Note: the PDK is modified. The flow below ran on ASAP7 with modified .lib files, in which the cells' delays, pin capacitances and power were randomly rescaled. The results are therefore not those of the original ASAP7. The other PDK files (.lef, .gds, wire RC) are unchanged.

`src/rtl/md_hazard_ctrl.sv`:
```
// Stall controller for the 5-stage core: load-use, ID-stage branch operand and MD-busy hazards,
// plus the IDLE/BUSY/DONE sequencer that times the multi-cycle multiply/divide unit.
module md_hazard_ctrl #(
    parameter int MULT_CYCLES = 5,
    parameter int DIV_CYCLES  = 10,
    parameter int CNT_W       = 4
) (
    input  logic        clk,
    input  logic        reset,
    input  logic [31:0] Instr_ID,
    input  logic [31:0] Instr_EX,
    input  logic [31:0] Instr_M,
    input  logic        ID_use_rs,
    input  logic        ID_use_rt,
    input  logic        ID_branch,
    input  logic        ID_md,
    input  logic        EX_cal_r,
    input  logic        EX_cal_i,
    input  logic        EX_load,
    input  logic        M_load,
    input  logic [1:0]  md_op_EX,
    output logic        stall,
    output logic        flush_ID_EX,
    output logic        md_start,
    output logic        md_busy,
    output logic        hilo_we,
    output logic [1:0]  stall_cause,
    output logic [31:0] stall_cnt
);

    typedef enum logic [1:0] {IDLE, BUSY, DONE} state_t;

    localparam logic [CNT_W-1:0] MULT_LD = CNT_W'(MULT_CYCLES);
    localparam logic [CNT_W-1:0] DIV_LD  = CNT_W'(DIV_CYCLES);
    localparam logic [31:0]      CNT_MAX = 32'hFFFF_FFFF;

    state_t             state_q, state_d;
    logic [CNT_W-1:0]   cnt_q, cnt_d;
    logic [31:0]        stall_cnt_q, stall_cnt_d;

    logic [4:0] rs_id, rt_id, ex_dst, m_dst;
    logic       ex_writes, ex_hit, m_hit;
    logic       hz_load, hz_br, hz_md, md_req;

    // Instruction fields not involved in hazard detection.
    logic unused_fields;
    assign unused_fields = ^{Instr_ID[31:26], Instr_ID[15:0], Instr_EX[31:26], Instr_EX[10:0],
                             Instr_M[31:21], Instr_M[15:0]};

    assign rs_id     = Instr_ID[25:21];
    assign rt_id     = Instr_ID[20:16];
    assign ex_writes = EX_cal_r | EX_cal_i | EX_load;
    assign ex_dst    = EX_cal_r ? Instr_EX[15:11] : ((EX_cal_i | EX_load) ? Instr_EX[20:16] : 5'd0);
    assign m_dst     = M_load ? Instr_M[20:16] : 5'd0;

    assign ex_hit = (ID_use_rs && rs_id == ex_dst) || (ID_use_rt && rt_id == ex_dst);
    assign m_hit  = (ID_use_rs && rs_id == m_dst)  || (ID_use_rt && rt_id == m_dst);

    assign hz_load = EX_load && (ex_dst != 5'd0) && ex_hit;
    assign hz_br   = ID_branch && (((ex_dst != 5'd0) && ex_writes && ex_hit) ||
                                   ((m_dst != 5'd0) && m_hit));
    assign hz_md   = ID_md && (md_busy || md_start);

    assign md_req  = (md_op_EX == 2'b01) || (md_op_EX == 2'b10);

    always_comb begin
        state_d  = state_q;
        cnt_d    = cnt_q;
        md_start = 1'b0;
        md_busy  = 1'b0;
        hilo_we  = 1'b0;
        case (state_q)
            IDLE: begin
                if (md_req && reset) begin
                    md_start = 1'b1;
                    cnt_d    = (md_op_EX == 2'b10) ? DIV_LD : MULT_LD;
                    state_d  = BUSY;
                end
            end
            BUSY: begin
                md_busy = 1'b1;
                cnt_d   = cnt_q - 1'b1;
                if (cnt_q <= 1) begin
                    state_d = DONE;
                end
            end
            DONE: begin
                // A back-to-back MD op may launch in the same cycle the previous result retires.
                hilo_we = 1'b1;
                if (md_req && reset) begin
                    md_start = 1'b1;
                    cnt_d    = (md_op_EX == 2'b10) ? DIV_LD : MULT_LD;
                    state_d  = BUSY;
                end else begin
                    state_d = IDLE;
                end
            end
            default: state_d = IDLE;
        endcase
    end

    always_comb begin
        stall       = hz_load | hz_br | hz_md;
        flush_ID_EX = stall;
        if (hz_load) begin
            stall_cause = 2'b01;
        end else if (hz_br) begin
            stall_cause = 2'b10;
        end else if (hz_md) begin
            stall_cause = 2'b11;
        end else begin
            stall_cause = 2'b00;
        end
        stall_cnt_d = (stall && stall_cnt_q != CNT_MAX) ? stall_cnt_q + 32'd1 : stall_cnt_q;
    end

    always_ff @(posedge clk) begin
        if (!reset) begin
            state_q     <= IDLE;
            cnt_q       <= '0;
            stall_cnt_q <= '0;
        end else begin
            state_q     <= state_d;
            cnt_q       <= cnt_d;
            stall_cnt_q <= stall_cnt_d;
        end
    end

    assign stall_cnt = stall_cnt_q;

endmodule

```
`config.mk`:
```
export PLATFORM = asap7
export DESIGN_NAME = md_hazard_ctrl
export DESIGN_NICKNAME = d
export VERILOG_FILES = /design/src/rtl/md_hazard_ctrl.sv
export SDC_FILE = /design/constraint.sdc
export NUM_CORES = 1
export LEC_CHECK = 0
export BUFFER_PORTS_ARGS = -buffer_cell BUFx2_ASAP7_75t_R
export CAP_MARGIN = 10
export CELL_PAD_IN_SITES_DETAIL_PLACEMENT = 1
export CELL_PAD_IN_SITES_GLOBAL_PLACEMENT = 2
export CORE_ASPECT_RATIO = 2
export CORE_UTILIZATION = 29
export CORNER = TC
export DETAILED_ROUTE_END_ITERATION = 12
export PLACE_DENSITY = 0.94
export RECOVER_POWER = 50
export SKIP_CTS_REPAIR_TIMING = 1
export SLEW_MARGIN = 15
export SYNTH_ARGS = -nofsm -noshare
export SYNTH_HDL_FRONTEND = slang
export SYNTH_SLANG_ARGS = --single-unit
export TC_NLDM_LIB_FILES = /design/modified/asap7sc7p5t_AO_RVT_TT_nldm_211120.lib /design/modified/asap7sc7p5t_INVBUF_RVT_TT_nldm_220122.lib /design/modified/asap7sc7p5t_OA_RVT_TT_nldm_211120.lib /design/modified/asap7sc7p5t_SIMPLE_RVT_TT_nldm_211120.lib /design/modified/asap7sc7p5t_SEQ_RVT_TT_nldm_220123.lib
export TNS_END_PERCENT = 100
```
`constraint.sdc`:
```
# times in ps, capacitances in fF
create_clock -name clk -period 1875 [get_ports clk]
set_input_delay 187.5 -clock clk [delete_from_list [all_inputs] [get_ports clk]]
set_output_delay 187.5 -clock clk [all_outputs]
set_load 0.5 [all_outputs]
```
`asap7_excerpts/config.mk`:
```
# Excerpt of asap7/config.mk
# The design's config.mk overrides what is set with ?=.
export DONT_USE_CELLS          = *x1p*_ASAP7* *xp*_ASAP7*
export DONT_USE_CELLS          += SDF* ICG*
export PLACE_DENSITY ?= 0.60
export MIN_ROUTING_LAYER       ?= M2
export MIN_CLK_ROUTING_LAYER   ?= M4
export MAX_ROUTING_LAYER       ?= M7
```
`asap7_excerpts/tech.lef`:
```
# Excerpt of asap7/lef/asap7_tech_1x_201209.lef
LAYER M2
  TYPE ROUTING ;
  DIRECTION HORIZONTAL ;
  WIDTH 0.018 ;
  PITCH 0.045 0.036 ;
END M2
LAYER M3
  TYPE ROUTING ;
  DIRECTION VERTICAL ;
  PITCH 0.036 ;
  WIDTH 0.018 ;
END M3
LAYER M4
  TYPE ROUTING ;
  DIRECTION HORIZONTAL ;
  PITCH 0.048 ;
  WIDTH 0.024 ;
END M4
LAYER M5
  TYPE ROUTING ;
  DIRECTION VERTICAL ;
  PITCH 0.048 ;
  WIDTH 0.024 ;
END M5
LAYER M6
  TYPE ROUTING ;
  DIRECTION HORIZONTAL ;
  PITCH 0.064 ;
  WIDTH 0.032 ;
END M6
LAYER M7
  TYPE ROUTING ;
  DIRECTION VERTICAL ;
  PITCH 0.064 ;
  WIDTH 0.032 ;
  TYPE ROUTING ;
  DIRECTION VERTICAL ;
END M7
# Excerpt of asap7/lef/asap7sc7p5t_28_R_1x_220121a.lef
SITE asap7sc7p5t
  CLASS CORE ;
  SIZE 0.054 BY 0.270 ;
END asap7sc7p5t
```
`asap7_excerpts/setRC.tcl`:
```
# Excerpt of asap7/setRC.tcl
# kohm/um and fF/um, for estimates until the routed wires are extracted.
set_layer_rc -layer M2 -resistance 4.62311E-02 -capacitance 1.84542E-01
set_layer_rc -layer M3 -resistance 3.63251E-02 -capacitance 1.53955E-01
set_layer_rc -layer M4 -resistance 2.03083E-02 -capacitance 1.89434E-01
set_layer_rc -layer M5 -resistance 1.93005E-02 -capacitance 1.71593E-01
set_layer_rc -layer M6 -resistance 1.18619E-02 -capacitance 1.76146E-01
set_layer_rc -layer M7 -resistance 1.25311E-02 -capacitance 1.47030E-01
set_wire_rc -signal -resistance 3.23151E-02 -capacitance 1.73323E-01
set_wire_rc -clock -resistance 5.13971E-02 -capacitance 1.44549E-01
```
`asap7_excerpts/modified/cells.lib`:
```
/* Modified .lib (not the original ASAP7 values) */
/* An excerpt, not the whole library; the values are the modified ones that the flow read. It holds,
   for a selection of cell families, the type with the most total area after synthesis of run 1.
   Some cells of the worst setup path after layout of run 1 are included. Some of that path's arcs
   have their delay table, with only the index points near the path's slews and loads. Where several
   tables fit an arc's edges, the slowest sets its delay; tables that set no delay on this path are
   left out. Further tables are examples, with their first few index points only. All files have the
   units and conditions of the first. Everything else is left out. */
/* /design/modified/asap7sc7p5t_AO_RVT_TT_nldm_211120.lib (modified) */
library (asap7sc7p5t_AO_RVT_TT_nldm_211120) {
  delay_model : table_lookup;
  capacitive_load_unit (1,ff);
  leakage_power_unit : "1pW";
  time_unit : "1ps";
  voltage_unit : "1V";
  nom_voltage : 0.7;
  lu_table_template (delay_template_7x7_x1) {
    variable_1 : input_net_transition;
    variable_2 : total_output_net_capacitance;
  }
  power_lut_template (power_template_7x7_x1) {
    variable_1 : input_transition_time;
    variable_2 : total_output_net_capacitance;
  }
  cell (AO21x1_ASAP7_75t_R) {
    area : 0.08748;
    leakage_power () {
      value : 223.253;
    }
    pin (Y) {
      direction : output;
      function : "(A1 * A2) + (B)";
      max_capacitance : 46.08;
      timing () {
        related_pin : "A1";
        timing_sense : positive_unate;
        timing_type : combinational;
        cell_fall (delay_template_7x7_x1) {
          index_1 ("40, 80");
          index_2 ("0.72, 1.44, 2.88, 5.76");
          values ( \
            "57.4456, 63.4612, 73.7207, 92.3935", \
            "71.8568, 78.1271, 88.5567, 107.446" \
          );
        }
      }
      internal_power () {
        related_pin : "B";
        when : "(!A1 * !A2)";
        rise_power (power_template_7x7_x1) {
          index_1 ("5, 10");
          index_2 ("0.72, 1.44");
          values ( \
            "0.0586218, 0.0609731", \
            "0.056209, 0.0584275" \
          );
        }
      }
    }
    pin (A1) {
      direction : input;
      capacitance : 0.695031;
      rise_capacitance : 0.695031;
      fall_capacitance : 0.684349;
    }
    pin (A2) {
      direction : input;
      capacitance : 0.712525;
      rise_capacitance : 0.712525;
      fall_capacitance : 0.712012;
    }
    pin (B) {
      direction : input;
      capacitance : 0.713421;
      rise_capacitance : 0.705637;
      fall_capacitance : 0.713421;
    }
  }
}
/* /design/modified/asap7sc7p5t_INVBUF_RVT_TT_nldm_220122.lib (modified) */
library (asap7sc7p5t_INVBUF_RVT_TT_nldm_211120) {
  lu_table_template (delay_template_7x7_x1) {
    variable_1 : input_net_transition;
    variable_2 : total_output_net_capacitance;
  }
  power_lut_template (power_template_7x7_x1) {
    variable_1 : input_transition_time;
    variable_2 : total_output_net_capacitance;
  }
  cell (BUFx2_ASAP7_75t_R) {
    area : 0.0729;
    leakage_power () {
      value : 173.261;
    }
    pin (Y) {
      direction : output;
      function : "A";
      max_capacitance : 92.16;
      timing () {
        related_pin : "A";
        timing_sense : positive_unate;
        timing_type : combinational;
        cell_rise (delay_template_7x7_x1) {
          index_1 ("10, 20, 40");
          index_2 ("1.44, 2.88");
          values ( \
            "32.5737, 38.2241", \
            "38.1972, 43.8858", \
            "47.5221, 53.3888" \
          );
        }
      }
    }
    pin (A) {
      direction : input;
      capacitance : 0.769362;
      rise_capacitance : 0.769362;
      fall_capacitance : 0.769291;
    }
  }
  cell (INVx1_ASAP7_75t_R) {
    area : 0.04374;
    leakage_power () {
      value : 70.0876;
    }
    pin (Y) {
      direction : output;
      function : "!A";
      max_capacitance : 46.08;
      timing () {
        related_pin : "A";
        timing_sense : negative_unate;
        timing_type : combinational;
        cell_rise (delay_template_7x7_x1) {
          index_1 ("5, 10, 20");
          index_2 ("0.72, 1.44, 2.88");
          values ( \
            "6.90715, 9.84125, 15.5755", \
            "8.69936, 11.6159, 17.3129", \
            "11.5932, 15.2686, 21.1646" \
          );
        }
      }
      internal_power () {
        related_pin : "A";
        rise_power (power_template_7x7_x1) {
          index_1 ("5, 10");
          index_2 ("0.72, 1.44");
          values ( \
            "0.0875347, 0.089825", \
            "0.0836906, 0.0858514" \
          );
        }
      }
    }
    pin (A) {
      direction : input;
      capacitance : 0.68812;
      rise_capacitance : 0.68812;
      fall_capacitance : 0.687808;
    }
  }
}
/* /design/modified/asap7sc7p5t_OA_RVT_TT_nldm_211120.lib (modified) */
library (asap7sc7p5t_OA_RVT_TT_nldm_211120) {
  lu_table_template (delay_template_7x7_x1) {
    variable_1 : input_net_transition;
    variable_2 : total_output_net_capacitance;
  }
  cell (OA211x2_ASAP7_75t_R) {
    area : 0.11664;
    leakage_power () {
      value : 224.993;
    }
    pin (Y) {
      direction : output;
      function : "(A1 * B * C) + (A2 * B * C)";
      max_capacitance : 92.16;
    }
    pin (A1) {
      direction : input;
      capacitance : 0.737019;
      rise_capacitance : 0.729516;
      fall_capacitance : 0.737019;
    }
    pin (A2) {
      direction : input;
      capacitance : 0.780531;
      rise_capacitance : 0.780143;
      fall_capacitance : 0.780531;
    }
    pin (B) {
      direction : input;
      capacitance : 0.594656;
      rise_capacitance : 0.594656;
      fall_capacitance : 0.585199;
    }
    pin (C) {
      direction : input;
      capacitance : 0.610726;
      rise_capacitance : 0.610726;
      fall_capacitance : 0.597743;
    }
  }
  cell (OA22x2_ASAP7_75t_R) {
    area : 0.1458;
    pin (Y) {
      direction : output;
      function : "(A1 * B1) + (A1 * B2) + (A2 * B1) + (A2 * B2)";
      max_capacitance : 92.16;
      timing () {
        related_pin : "B1";
        timing_sense : positive_unate;
        timing_type : combinational;
        when : "(A1 * !A2 * !B2)";
        cell_fall (delay_template_7x7_x1) {
          index_1 ("20, 40, 80, 160");
          index_2 ("1.44, 2.88");
          values ( \
            "57.5864, 64.6485", \
            "67.157, 74.251", \
            "81.935, 89.4653", \
            "103.369, 111.362" \
          );
        }
      }
    }
    pin (A1) {
      direction : input;
      capacitance : 0.826325;
      rise_capacitance : 0.816271;
      fall_capacitance : 0.826325;
    }
    pin (A2) {
      direction : input;
      capacitance : 0.884653;
      rise_capacitance : 0.884653;
      fall_capacitance : 0.883768;
    }
    pin (B1) {
      direction : input;
      capacitance : 0.75523;
      rise_capacitance : 0.755109;
      fall_capacitance : 0.75523;
    }
    pin (B2) {
      direction : input;
      capacitance : 0.837535;
      rise_capacitance : 0.837535;
      fall_capacitance : 0.82727;
    }
  }
}
/* /design/modified/asap7sc7p5t_SIMPLE_RVT_TT_nldm_211120.lib (modified) */
library (asap7sc7p5t_SIMPLE_RVT_TT_nldm_211120) {
  lu_table_template (delay_template_7x7_x1) {
    variable_1 : input_net_transition;
    variable_2 : total_output_net_capacitance;
  }
  cell (AND3x1_ASAP7_75t_R) {
    area : 0.08748;
    leakage_power () {
      value : 200.512;
    }
    pin (Y) {
      direction : output;
      function : "(A * B * C)";
      max_capacitance : 46.08;
      timing () {
        related_pin : "B";
        timing_sense : positive_unate;
        timing_type : combinational;
        cell_fall (delay_template_7x7_x1) {
          index_1 ("10, 20, 40");
          index_2 ("0.72, 1.44, 2.88");
          values ( \
            "18.8141, 21.8894, 27.5105", \
            "22.722, 25.8043, 31.4335", \
            "28.5967, 31.7922, 37.5485" \
          );
        }
      }
    }
    pin (A) {
      direction : input;
      capacitance : 0.636935;
      rise_capacitance : 0.63623;
      fall_capacitance : 0.636935;
    }
    pin (B) {
      direction : input;
      capacitance : 0.597256;
      rise_capacitance : 0.597256;
      fall_capacitance : 0.584389;
    }
    pin (C) {
      direction : input;
      capacitance : 0.596473;
      rise_capacitance : 0.596473;
      fall_capacitance : 0.582419;
    }
  }
  cell (MAJx2_ASAP7_75t_R) {
    area : 0.13122;
    leakage_power () {
      value : 224.171;
    }
    pin (Y) {
      direction : output;
      function : "(A * B) + (A * C) + (B * C)";
      max_capacitance : 92.16;
      timing () {
        related_pin : "A";
        timing_sense : positive_unate;
        timing_type : combinational;
        cell_rise (delay_template_7x7_x1) {
          index_1 ("5, 10, 20");
          index_2 ("1.44, 2.88, 5.76");
          values ( \
            "39.9059, 46.9871, 59.0104", \
            "42.6223, 49.6894, 61.7122", \
            "48.579, 55.6185, 67.6397" \
          );
        }
      }
    }
    pin (A) {
      direction : input;
      capacitance : 0.729094;
      rise_capacitance : 0.72865;
      fall_capacitance : 0.729094;
    }
    pin (B) {
      direction : input;
      capacitance : 1.37581;
      rise_capacitance : 1.3649;
      fall_capacitance : 1.37581;
    }
    pin (C) {
      direction : input;
      capacitance : 1.16999;
      rise_capacitance : 1.16999;
      fall_capacitance : 1.16898;
    }
  }
  cell (NAND2x1_ASAP7_75t_R) {
    area : 0.08748;
    leakage_power () {
      value : 174.26;
    }
    pin (Y) {
      direction : output;
      function : "(!A) + (!B)";
      max_capacitance : 46.08;
      timing () {
        related_pin : "B";
        timing_sense : negative_unate;
        timing_type : combinational;
        cell_rise (delay_template_7x7_x1) {
          index_1 ("20, 40, 80");
          index_2 ("1.44, 2.88, 5.76");
          values ( \
            "21.1427, 28.5409, 43.0295", \
            "28.3655, 37.6566, 52.6884", \
            "38.6776, 51.2644, 70.412" \
          );
        }
      }
    }
    pin (A) {
      direction : input;
      capacitance : 1.31694;
      rise_capacitance : 1.31694;
      fall_capacitance : 1.26878;
    }
    pin (B) {
      direction : input;
      capacitance : 1.31714;
      rise_capacitance : 1.31516;
      fall_capacitance : 1.31714;
    }
  }
  cell (NOR2x1_ASAP7_75t_R) {
    area : 0.08748;
    leakage_power () {
      value : 178.076;
    }
    pin (Y) {
      direction : output;
      function : "(!A * !B)";
      max_capacitance : 46.08;
      timing () {
        related_pin : "A";
        timing_sense : negative_unate;
        timing_type : combinational;
        cell_rise (delay_template_7x7_x1) {
          index_1 ("5, 10, 20");
          index_2 ("0.72, 1.44, 2.88");
          values ( \
            "15.3836, 20.0341, 29.1955", \
            "17.8759, 22.563, 31.7721", \
            "21.8329, 27.0485, 36.307" \
          );
        }
      }
    }
    pin (A) {
      direction : input;
      capacitance : 1.38188;
      rise_capacitance : 1.32997;
      fall_capacitance : 1.38188;
    }
    pin (B) {
      direction : input;
      capacitance : 1.40371;
      rise_capacitance : 1.40371;
      fall_capacitance : 1.4003;
    }
  }
  cell (OR3x1_ASAP7_75t_R) {
    area : 0.08748;
    leakage_power () {
      value : 202.512;
    }
    pin (Y) {
      direction : output;
      function : "(A) + (B) + (C)";
      max_capacitance : 46.08;
      timing () {
        related_pin : "A";
        timing_sense : positive_unate;
        timing_type : combinational;
        cell_rise (delay_template_7x7_x1) {
          index_1 ("5, 10, 20");
          index_2 ("0.72, 1.44");
          values ( \
            "14.3691, 17.6742", \
            "16.1788, 19.4777", \
            "19.2838, 22.5907" \
          );
        }
      }
    }
    pin (A) {
      direction : input;
      capacitance : 0.644745;
      rise_capacitance : 0.644745;
      fall_capacitance : 0.642459;
    }
    pin (B) {
      direction : input;
      capacitance : 0.602838;
      rise_capacitance : 0.5905;
      fall_capacitance : 0.602838;
    }
    pin (C) {
      direction : input;
      capacitance : 0.603149;
      rise_capacitance : 0.589661;
      fall_capacitance : 0.603149;
    }
  }
  cell (XNOR2x2_ASAP7_75t_R) {
    area : 0.16038;
    leakage_power () {
      value : 255.46;
    }
    pin (Y) {
      direction : output;
      function : "(A * B) + (!A * !B)";
      max_capacitance : 92.16;
      timing () {
        related_pin : "A";
        timing_sense : positive_unate;
        timing_type : combinational;
        when : "B";
        cell_rise (delay_template_7x7_x1) {
          index_1 ("5, 10");
          index_2 ("1.44, 2.88, 5.76");
          values ( \
            "22.3441, 26.115, 32.5908", \
            "23.5222, 27.2926, 33.7697" \
          );
        }
      }
    }
    pin (A) {
      direction : input;
      capacitance : 1.04074;
      rise_capacitance : 1.03618;
      fall_capacitance : 1.04074;
    }
    pin (B) {
      direction : input;
      capacitance : 1.00617;
      rise_capacitance : 1.00617;
      fall_capacitance : 0.894274;
    }
  }
}
/* /design/modified/asap7sc7p5t_SEQ_RVT_TT_nldm_220123.lib (modified) */
library (asap7sc7p5t_SEQ_RVT_TT_nldm_220123) {
  lu_table_template (delay_template_7x7) {
    variable_1 : input_net_transition;
    variable_2 : total_output_net_capacitance;
  }
  power_lut_template (passive_power_template_7x1) {
    variable_1 : input_transition_time;
  }
  cell (DFFHQNx1_ASAP7_75t_R) {
    area : 0.2916;
    leakage_power () {
      value : 528.395;
    }
    pin (QN) {
      direction : output;
      function : "IQN";
      max_capacitance : 46.08;
      timing () {
        related_pin : "CLK";
        timing_sense : non_unate;
        timing_type : rising_edge;
        cell_rise (delay_template_7x7) {
          index_1 ("5, 10, 20");
          index_2 ("0.72, 1.44");
          values ( \
            "68.453, 75.5674", \
            "70.9725, 78.095", \
            "75.7296, 82.8541" \
          );
        }
      }
    }
    pin (CLK) {
      direction : input;
      capacitance : 0.512715;
      rise_capacitance : 0.512424;
      fall_capacitance : 0.512715;
      internal_power () {
        when : "(!D * !QN)";
        fall_power (passive_power_template_7x1) {
          index_1 ("5, 10, 20");
          values ( \
            "0.516453, 0.513365, 0.508055" \
          );
        }
      }
    }
    pin (D) {
      direction : input;
      capacitance : 0.603528;
      rise_capacitance : 0.603528;
      fall_capacitance : 0.600162;
    }
    ff (IQN,IQNN) {
      clocked_on : "CLK";
      next_state : "!D";
    }
  }
}
```
# results with the modified .lib
-- After elaboration in Yosys (flattened, before gate mapping)
Cells that the tools add are included.
Widths: inputs -> output; s select.
- add/sub/neg operators: 2
- multiplexer cells: 17
- reduce and logical (&&, ||, !) cells: 25
- bitwise gates (word level): 5
- divide/modulo/power cells: 0
- shifts and indexed selects: 0
- equal/unequal tests: 12
- multipliers: 0
- $lt $le $gt $ge: 1
- operators by type and width (operator ; count):
    $add 32x1->32 const B ; 1
    $ne 32x32->1 const B ; 1
    $eq 5x5->1 ; 4
    $mux 5 ; 3
    $logic_and 1x1->1 ; 13
    $mux 2 ; 5
    $reduce_bool 5->1 ; 2
    $mux 4 ; 2
    $pmux 4 s2 ; 1
    $pmux 2 s3 ; 1
    $logic_or 1x1->1 ; 5
    $mux 1 ; 5
    $or 1x1->1 ; 5
    $eq 2x1->1 const B ; 2
    $eq 2x2->1 const B ; 2
    $le 4x1->1 const B ; 1
    $ne 2x2->1 const B ; 2
    $reduce_and 2->1 ; 2
    $sub 4x1->4 const B ; 1
    $logic_not 2->1 ; 1
    $ne 2x1->1 const B ; 1
    $reduce_bool 2->1 ; 1
    $reduce_or 2->1 ; 1
- logic and storage cells: 65
- output and inout port bits: 39
- register bits: 38
- RAM bits: 0
- bits in read-only memories: 0
- memories kept: 0
- input port bits: 108
- latch bits: 0

-- Longest topological paths before layout
Gate-level depths: netlist of run 1.
- depth after elaboration: 12
- gate-level depth with buffers: 11
- mapped depth without buffers: 9

-- Least setup slack after synthesis of run 1
OpenSTA, ideal clock, no wires.
- kind: input -> output
- start point: input port EX_load
- end point: output port stall
- cell stages on the path: 9
- path buffers: 2
- required time: 1687.5 ps
- path slack: 1030.4 ps
- data arrival time: 657.1 ps
- cells stage by stage: BUFx6f > OA21x2 > AO21x2 > OA22x2 > AND3x1 > AO32x2 > AO221x1 > AND2x2 > BUFx2
- word-level cells in the longest chain between the ends: 11
- elaborated cells between the ends (all ways): 18
- classes of those cells: 2 x eq/ne; 2 x mux; 4 x bitwise; 10 x reduce/logical
- ends and longest elaborated chain (element ; line ; source):
    from (decl) ; 19 ; input logic EX_load,
    $or 1x1->1 ; 53 ; assign ex_dst = EX_cal_r ? Instr_EX[15:11] : ((EX_cal_i | EX_load) ? Instr_EX[20:16] : 5'd0);
    $mux 5 (2 in series) ; 53 ;
    $eq 5x5->1 ; 56 ; assign ex_hit = (ID_use_rs && rs_id == ex_dst) || (ID_use_rt && rt_id == ex_dst);
    $logic_and 1x1->1 ; 56 ;
    $logic_or 1x1->1 ; 56 ;
    $logic_and 1x1->1 ; 60 ; assign hz_br = ID_branch && (((ex_dst != 5'd0) && ex_writes && ex_hit) ||
    $logic_or 1x1->1 ; 60 ;
    $logic_and 1x1->1 ; 60 ;
    $or 1x1->1 * (2 in series) ; 103 ; stall = hz_load | hz_br | hz_md;
    to (decl) ; 22 ; output logic stall,
Every way passes the cells marked *; elsewhere a longest branch is shown, timed or not.

-- Worst setup path after layout of run 1
- start point: input port EX_load
- end point: output port stall_cause[0]
- word-level cells in the longest chain between the ends: 11
- elaborated cells between the ends (all ways): 18
- classes of those cells: 2 x eq/ne; 4 x mux; 2 x bitwise; 10 x reduce/logical
- ends and longest elaborated chain (element ; line ; source):
    $or 1x1->1 ; 53 ;
    $mux 5 (2 in series) ; 53 ;
    $eq 5x5->1 ; 56 ;
    $logic_and 1x1->1 ; 56 ;
    $logic_or 1x1->1 ; 56 ;
    $logic_and 1x1->1 ; 60 ;
    $logic_or 1x1->1 ; 60 ;
    $logic_and 1x1->1 ; 60 ;
    $mux 2 ; 107 ; end else if (hz_br) begin
    $mux 2 * ; 105 ; if (hz_load) begin
    to (decl) ; 27 ; output logic [1:0] stall_cause,
Marked as above.

-- The excerpt's cells in the synthesized netlist of run 1
- cells by type (cell type ; count ; area of all instances (sq um)):
    DFFHQNx1 ; 38 ; 11.081
    AO21x1 ; 27 ; 2.362
    INVx1 ; 52 ; 2.274
    OA211x2 ; 18 ; 2.100
    XNOR2x2 ; 12 ; 1.925
    AND3x1 ; 19 ; 1.662
    NAND2x1 ; 18 ; 1.575
    NOR2x1 ; 16 ; 1.400
    OR3x1 ; 15 ; 1.312
    BUFx2 ; 11 ; 0.802
    OA22x2 ; 2 ; 0.292
    MAJx2 ; 1 ; 0.131
    other types (23) ; 91 ; 10.498
    total ; 320 ; 37.412

-- Worst setup path after layout of run 1, arc by arc
Loads are pin plus wire capacitance. Wire resistance can move a delay away from a plain table lookup.
- kind: input -> output
- arrival at the input port: 187.5 ps
- arcs (cell type ; timing arc ; edge in and out ; input wire delay (ps) ; input slew (ps) ; load (fF) ; arc delay (ps) ; arrival at the output (ps)):
    BUFx2 ; A -> Y ; fall -> fall ; 0.1 ; 0.2 ; 8.73 ; 51.1 ; 238.7
    OA21x2 ; A1 -> Y ; fall -> fall ; 1.0 ; 61.2 ; 0.76 ; 65.6 ; 305.3
    AO21x2 ; A2 -> Y ; fall -> fall ; 0.1 ; 19.5 ; 4.44 ; 65.7 ; 371.0
    OA22x2 ; B1 -> Y ; fall -> fall ; 0.8 ; 42.8 ; 0.68 ; 64.4 ; 436.2
    AND3x1 ; B -> Y ; fall -> fall ; 0.1 ; 19.6 ; 0.68 ; 22.4 ; 458.6
    AO32x2 ; B2 -> Y ; fall -> fall ; 0.1 ; 9.3 ; 5.29 ; 89.2 ; 547.9
    AO21x1 ; A1 -> Y ; fall -> fall ; 0.6 ; 54.5 ; 1.49 ; 69.1 ; 617.5
    NAND2x1 ; B -> Y ; fall -> rise ; 0.2 ; 30.6 ; 2.03 ; 28.3 ; 646.0
    AO21x1 ; A2 -> Y ; rise -> rise ; 0.2 ; 35.4 ; 0.90 ; 48.2 ; 694.4
    BUFx2 ; A -> Y ; rise -> rise ; 0.1 ; 24.9 ; 0.86 ; 38.2 ; 732.6
- data arrival time: 732.7 ps
- required time: 1687.5 ps
- path slack: 954.8 ps

# results with the modified .lib
==> results of run 1 <==
## logic make-up (layout without fill, tap and decap cells)
group                      after synthesis  in the layout  synth area share
AOI/OAI and AO/OA                       87             87             0.263
xor gates and xnor gates                15             15            0.0643
adders and majority gates                1              1           0.00351
buffers and inverters                   67            134            0.0947
DFF                                     38             38             0.296
and+or+nand+nor                        112            112             0.278
## through the flow
step | power (mW) | instance area, µm² | setup slack [ps]
finish | 0.0530 | 45.8 | 955
detailed placement | 0.0399 | 45.1 | 954
floorplan | 0.0361 | 37.4 | 1030
global placement | 0.0395 | 45.1 | 958
global route | 0.0547 | 45.8 | 936
CTS | 0.0534 | 45.8 | 954
## layer usage
| layer | track usage | vias up | wire [µm] |
|---|---|---|---|
| M3 | 0.158 | 125 | 534 |
| M2 | 0.0945 | 1614 | 271 |
| M4 | 0.0202 | 38 | 64 |
| M5 | 0.0216 | 0 | 31 |
| M6 | 0 | 0 | 0 |
| M7 | 0 | - | 0 |
| M1 | - | 1232 | - |
## worst max-delay path: stages
cell	delay, ps
BUFx2	51
OA21x2	66
AO21x2	66
OA22x2	64
AND3x1	22
AO32x2	89
AO21x1	69
NAND2x1	28
AO21x1	48
BUFx2	38
## power by group
part	switching [mW]	leakage, nW	internal [mW]	total [mW]
sequential	0.000988	19.2	0.0226	0.0236
combinational	0.00933	47.3	0.00579	0.0152
clock	0.00868	1.06	0.00560	0.0143
total	0.0190	67.5	0.0340	0.0530
## registers in the layout, summed over array words and instances, names as in the netlist
name / flops
cnt_q: 4
state_q: 2
stall_cnt: 32
## worst paths after layout
check	startpoint	to	slack, ps	cells after the start
worst max register to register	stall_cnt[3]$_SDFFE_PN0P_	stall_cnt[17]$_SDFFE_PN0P_	1170	9
worst max-delay path	EX_load	stall_cause[0]	955	10
worst min-delay path	cnt_q[3]$_SDFFE_PN0P_	state_q[1]$_SDFFE_PN0P_	111	2
worst min register to register	cnt_q[3]$_SDFFE_PN0P_	state_q[1]$_SDFFE_PN0P_	111	2
## Yosys cell counts
| cell type | count | share of area |
|---|---|---|
| NOR3x1 | 3 | 0.013 |
| OR5x1 | 5 | 0.016 |
| OR2x2 | 8 | 0.019 |
| BUFx6f | 2 | 0.0078 |
| AND2x2 | 14 | 0.033 |
| OR4x1 | 3 | 0.0082 |
| AO22x1 | 1 | 0.0035 |
| MAJx2 | 1 | 0.0035 |
| NOR2x1 | 16 | 0.037 |
| OAI22x1 | 1 | 0.0039 |
| BUFx2 | 11 | 0.021 |
| DFFHQNx1 | 38 | 0.30 |
| AND3x1 | 19 | 0.044 |
| OA21x2 | 9 | 0.025 |
| AO21x1 | 27 | 0.063 |
| AOI211x1 | 3 | 0.014 |
| AND4x1 | 8 | 0.022 |
| AOI22x1 | 2 | 0.0078 |
| BUFx3 | 2 | 0.0047 |
| XNOR2x2 | 12 | 0.051 |
| AO21x2 | 1 | 0.0027 |
| NAND2x1 | 18 | 0.042 |
| AOI221x1 | 1 | 0.0055 |
| OA22x2 | 2 | 0.0078 |
| OA211x2 | 18 | 0.056 |
| AOI21x1 | 6 | 0.019 |
| XOR2x2 | 3 | 0.013 |
| AO32x2 | 1 | 0.0035 |
| OR3x1 | 15 | 0.035 |
| AO31x2 | 1 | 0.0062 |
| INVx1 | 52 | 0.061 |
| AND5x1 | 2 | 0.0062 |
| OAI21x1 | 11 | 0.034 |
| AO221x1 | 3 | 0.012 |
| AND3x2 | 1 | 0.0027 |
## cell type report
| cell class | count | area (µm²) | share of cell area |
|---|---|---|---|
| multi-input combinational | 215 | 22.8 | 0.498 |
| timing repair buffer | 75 | 5.47 | 0.120 |
| inverter | 52 | 2.27 | 0.0497 |
| clock inverter | 1 | 0.0729 | 0.00159 |
| sequential | 38 | 11.1 | 0.242 |
| clock buffer | 6 | 0.627 | 0.0137 |
| tap | 118 | 3.44 | 0.0752 |
==> impl_metrics.tcl, run 1 <==
set metrics [dict create \
    run_status "complete, no violations" \
    wl_per_cell_um 1.79 \
    clkSlewWorstSetupHoldPaths_ps 43 \
    cts.sink_count 38 \
    fin_hold_ws_ps 111 \
    clk_root_buffer_cell "BUFx4" \
    max_cap_viol_count 0 \
    final.period_utilization 0.491 \
    tritoncts "done" \
    die_outline_width_um 10.0 \
    setup_viol 0 \
    crit_type "input port to output port" \
    first_iter_violations 61 \
    p_per_area_mw_per_mm2 1160 \
    dpl.cell_count 498 \
    hold_violation_count_in_the_final_report 0 \
    hold_class "register to register" \
    diodes 0 \
    num_vias 3009 \
    die_height_um 18.1 \
    yosysSeqAreaShare 0.296 \
    postSynthNetCount 428 \
    tightestPinTransition_ps 252 \
    setup.worst_path.start_class "input port" \
    gp_congestion 0.536 \
    utilization 0.359 \
    grt_overflow_total 0 \
    rsz0062_at_grt "no" \
    floorplan.rows 59 \
    layout-drive-gt1-share 0.395 \
    netlist_area_um2 37.4 \
    route.detailed.drc 0 \
    power_leakage_nw 67.5 \
    grt_start_max_net_pins 38 \
    global_route.usage.total 0.0620 \
    timing.critical_path.fanout_max 6 \
    ys_seq_elements 38 \
    start_util 0.294 \
    time_the_final_worst_path_needs_with_i_o_delays_and_setup_ps 920 \
    vdd_drop_max_v 0.000273 \
    yosys_warnings 1 \
    leading_cell_type_in_the_layout_fill_and_taps_excluded "BUFx2" \
    cts.htree.levels 2 \
    cp_data_arrival_time_ps 733 \
    syn-instance-count 320 \
    via_per_inst 5.96 \
    yosys.cell_types.count 35 \
    clock-skew-final_ps 8.26 \
    number_of_optimization_iterations_in_the_first_detailed_route_pass 4 \
    finalSetupTns_ps 0 \
    fp.coreArea_um2 127 \
    flow.area_growth_from_synthesis_pct 22.3 \
    detailedPlacementHpwl_um 752 \
    layout.cells.most_common_list "75 x BUFx2, 52 x INVx1, 38 x DFFHQNx1" \
    slew_violations 0 \
    fmax_mhz 1090 \
    top_level_ports 147 \
    final_wirelength_um 902 \
    layout.cells.non_filler 505 \
    route.antenna.remaining_nets 0 \
    clock_path_buffers 2 \
    clock_network_latency_to_the_later_pin_of_the_worst_skew_pair_ps 110 \
    final_net_count 495 \
    port_buffers 75 \
    wire_length_of_the_first_global_routing_pass_um 1440 \
    number_of_buffers_created_by_cts 5 \
    grt_pass1_vias 3170 \
    relSlewSlack 0.212 \
    critical_path_required_ps 1688 \
    postSynthAreaPerCell_um2 0.117 \
    fill_cells 828 \
    die_area_um2 181 \
    critPathCaptureType "output port" \
]
(Power assumes the default switching activity.)
==> run 2, diff against run 1 <==
--- a/config.mk
+++ b/config.mk
@@ -5,15 +5,16 @@
 export SDC_FILE = /design/constraint.sdc
 export NUM_CORES = 1
 export LEC_CHECK = 0
+export ABC_AREA = 1
 export BUFFER_PORTS_ARGS = -buffer_cell BUFx2_ASAP7_75t_R
 export CAP_MARGIN = 10
 export CELL_PAD_IN_SITES_DETAIL_PLACEMENT = 1
 export CELL_PAD_IN_SITES_GLOBAL_PLACEMENT = 2
 export CORE_ASPECT_RATIO = 2
-export CORE_UTILIZATION = 29
+export CORE_UTILIZATION = 27
 export CORNER = TC
 export DETAILED_ROUTE_END_ITERATION = 12
-export PLACE_DENSITY = 0.94
+export PLACE_DENSITY = 0.88
 export RECOVER_POWER = 50
 export SKIP_CTS_REPAIR_TIMING = 1
 export SLEW_MARGIN = 15
==> constraint.sdc (replaced) <==
# times in ps, capacitances in fF
create_clock -name clk -period 740 [get_ports clk]
set_input_delay 74 -clock clk [delete_from_list [all_inputs] [get_ports clk]]
set_output_delay 74 -clock clk [all_outputs]
set_load 0.5 [all_outputs]
# results with the modified .lib
==> run 2 against run 1 <==
  * Clock power grew to 2.7 times the previous value
  * Register-to-register slack got worse by 1100 ps
  * Critical path depth increased by 3
  * Combinational power grew to 6.4 times the previous value
  * Worst setup slack got worse by 890 ps
  * Critical endpoint is now stall_cnt[29]$_SDFFE_PN0P_
  * Synthesized cell count increased by 19%
  * Sequential power grew to 3.6 times the previous value
  * Sequential cell count unchanged
  * Clock-buffer cell count rose by 1
  * Worst hold slack worse by 63 ps
  * First-iteration DRC count down 8.2%
  * Final area up 20%
==> impl_metrics.tcl, run 2 <==
set metrics [dict create \
    crit_type "register to register" \
    route.antenna.remaining_nets 0 \
    setup.worst_path.start_class "register" \
    clk_root_buffer_cell "BUFx4" \
    final.period_utilization 0.917 \
    gp_congestion 0.536 \
    clock_power_share 0.175 \
    timing.critical_path.fanout_max 11 \
    design_area_um2 54.9 \
    fill_cells 1010 \
    max_cap_viol_count 0 \
    cp_num_buf_inv 3 \
    detailroute.wirelength.m3_um 587 \
    rsz0062_at_grt "no" \
    timing.hold.worst_endpoint "state_q[0]$_SDFFE_PN0P_" \
    yosys.cell_types.count 30 \
    ys_seq_elements 38 \
    wirelength_m2_um 313 \
    cts.sink_count 38 \
    hold_violation_count_in_the_final_report 0 \
    die_area_um2 227 \
    slew_violations 0 \
    synth_area_leaders "DFFHQNx1 24%, XOR2x2 15%, NAND2x1 12%" \
    leading_cell_type_in_the_layout_fill_and_taps_excluded "BUFx2" \
    critPathCaptureType "register" \
    flow.area_growth_from_synthesis_pct 21.3 \
    synth_top_area_share 0.245 \
    clock_network_latency_to_the_later_pin_of_the_worst_skew_pair_ps 109 \
    layout.cells.non_filler 591 \
    yosysSeqAreaShare 0.245 \
    seq_power_share 0.381 \
    crit_chain "OR3x1 > OR3x1 > OR4x1 > OR3x1 > OR3x2 > OR3x1 > INVx2 > NAND2x2 > NAND2x2 > BUFx6f > INVx1 > NAND2x1 > AND2x2" \
    grt_overflow_total 0 \
    power_leakage_nw 77.3 \
    most_repeated_library_cell_on_the_critical_path "OR3x1" \
    final_wirelength_um 1000 \
    floorplan.rows 67 \
    category_of_cells_accounting_for_the_largest_share_of_critical_path_delay "simple AND/OR/NAND/NOR gates" \
    ff_latch_area_um2 11.1 \
    run_status "complete, no violations" \
    port_buffers 75 \
    start_util 0.274 \
    global_route.usage.total 0.0557 \
    power_report.internal_total_uw 127 \
    via_per_inst 5.43 \
    fp.coreArea_um2 165 \
    cp_data_arrival_time_ps 773 \
    post-synth-top-area-cell "DFFHQNx1" \
    grt_pass1_vias 3393 \
    rr_worst_depth 13 \
    syn-instance-count 381 \
    netlist_area_um2 45.3 \
    layout-drive-gt1-share 0.394 \
    final_net_count 564 \
    relSlewSlack 0.480 \
    wl_per_cell_um 1.70 \
    num_vias 3210 \
    largest_register_ff_count 32 \
    synth-async-reset-ratio 0 \
    tritoncts "done" \
    clock-skew-final_ps 7.36 \
    wire_length_of_the_first_global_routing_pass_um 1590 \
    multi_input_comb_area_um2 30.0 \
    fin_hold_ws_ps 48.0 \
    vdd_drop_max_v 0.000727 \
    ys.flop_type "DFFHQNx1" \
    postSynthNetCount 489 \
    cts.htree.levels 2 \
    power_frac_comb 0.443 \
    pre_cts_setup_slack_ps 28.4 \
    worstReg2RegEnd "stall_cnt[29]$_SDFFE_PN0P_" \
    layout_setup_ws_ps 61.3 \
    yosysMostFrequentCell "NAND2x1" \
    number_of_optimization_iterations_in_the_first_detailed_route_pass 4 \
    fmax_mhz 1470 \
    switching_share 0.425 \
    timing.rr.start "stall_cnt[0]$_SDFFE_PN0P_" \
    ff2ff_setup_slack_ps 61 \
    critical_path_required_ps 834 \
    route.detailed.drc 0 \
    postSynthAreaPerCell_um2 0.119 \
    worst_hold_startpoint "reset" \
    tightestPinTransition_ps 166 \
    critPathMaxStageDelay_ps 108 \
    detailedPlacementHpwl_um 835 \
    clkSlewWorstSetupHoldPaths_ps 42 \
    finalSetupTns_ps 0 \
    diodes 0 \
    whs_path_depth 3 \
    top_level_ports 147 \
    clock_path_buffers 2 \
    hold_class "input port to register" \
    p_per_area_mw_per_mm2 4020 \
    dpl.cell_count 583 \
    m4_wirelength_um 69 \
    time_the_final_worst_path_needs_with_i_o_delays_and_setup_ps 679 \
    synth_top_cells_by_count "64 x NAND2x1, 58 x INVx1, 42 x XOR2x2" \
    die_outline_width_um 11.2 \
    grt_start_max_net_pins 36 \
    placedInstanceArea_um2 54.1 \
    first_iter_violations 56 \
    critPathSlowestCell "DFFHQNx1" \
    layout.cells.most_common_list "75 x BUFx2, 64 x NAND2x1, 59 x INVx1" \
    setup_viol 0 \
    yosys_warnings 1 \
    switching_power_summed_over_all_nets_uw 93.9 \
    number_of_buffers_created_by_cts 5 \
    die_height_um 20.3 \
]
==> run 2: changes by cell type in the layout (fill, tap and decap cells not counted), moves of 17 or more <==
cell,change
AND3x1,+17
XOR2x2,+39
NAND2x1,+46
NAND3x1,+28
AO21x1,-19
OA211x2,-17
==> run 2: logic make-up after synthesis <==
group,share of synthesized area
and+or+nand+nor,0.450
buffers and inverters,0.0921
xor gates and xnor gates,0.170
DFF,0.245
AOI/OAI and AO/OA,0.0428
==> run 2: cell type report <==
| cell class | count | share of cell area |
|---|---|---|
| Multi-Input combinational cell | 269 | 0.547 |
| Clock inverter | 1 | 0.000797 |
| Tap cell | 134 | 0.0712 |
| Clock buffer | 7 | 0.0135 |
| Inverter | 60 | 0.0486 |
| Sequential cell | 38 | 0.202 |
| Timing Repair Buffer | 82 | 0.117 |
==> run 2: layer usage <==
layer / track usage / share of wire
M2: 0.0870 / 0.31
M3: 0.138 / 0.59
M4: 0.0193 / 0.069
M5: 0.0209 / 0.033
M6: 0 / 0
M7: 0 / 0
==> run 2: through the flow <==
| stage | util | power (mW) |
|---|---|---|
| 6_report | 0.333 | 0.221 |
| 5_1_grt | 0.333 | 0.231 |
| 2_1_floorplan | - | 0.162 |
| 3_3_place_gp | 0.328 | 0.184 |
| 4_1_cts | 0.333 | 0.223 |
| 3_5_place_dp | 0.328 | 0.186 |
==> run 2: how the worst max path moves through the flow <==
| stage | from | end | slack (ps) | cells past startpoint |
|---|---|---|---|---|
| 6_report | stall_cnt[0]$_SDFFE_PN0P_ | stall_cnt[29]$_SDFFE_PN0P_ | 61 | 13 |
| 5_1_grt | state_q[0]$_SDFFE_PN0P_ | flush_ID_EX | 38 | 10 |
| 4_1_cts | state_q[0]$_SDFFE_PN0P_ | flush_ID_EX | 58 | 9 |
| 3_5_place_dp | EX_cal_r | stall_cnt[12]$_SDFFE_PN0P_ | 28 | 17 |
| 3_3_place_gp | EX_cal_r | stall_cnt[12]$_SDFFE_PN0P_ | 34 | 17 |
| 2_1_floorplan | EX_load | stall | 73 | 14 |
==> run 2: worst reg2reg max path, stage delays in order (launching register included) <==
cell and delay [ps]:
DFFHQNx1 108, OR3x1 50, OR3x1 54, OR4x1 65, OR3x1 46, OR3x2 52
OR3x1 42, INVx2 18, NAND2x2 21, NAND2x2 49, BUFx6f 70, INVx1 36
NAND2x1 24, AND2x2 27
==> run 2: power groups by stage <==
stage | Clock, mW | Sequential (mW) | Combinational, mW
6_report | 0.0387 | 0.0842 | 0.0979
5_1_grt | 0.0416 | 0.0852 | 0.104
4_1_cts | 0.0397 | 0.0843 | 0.0994
3_5_place_dp | 0 | 0.0869 | 0.0990
2_1_floorplan | 0 | 0.0851 | 0.0772
3_3_place_gp | 0 | 0.0867 | 0.0975
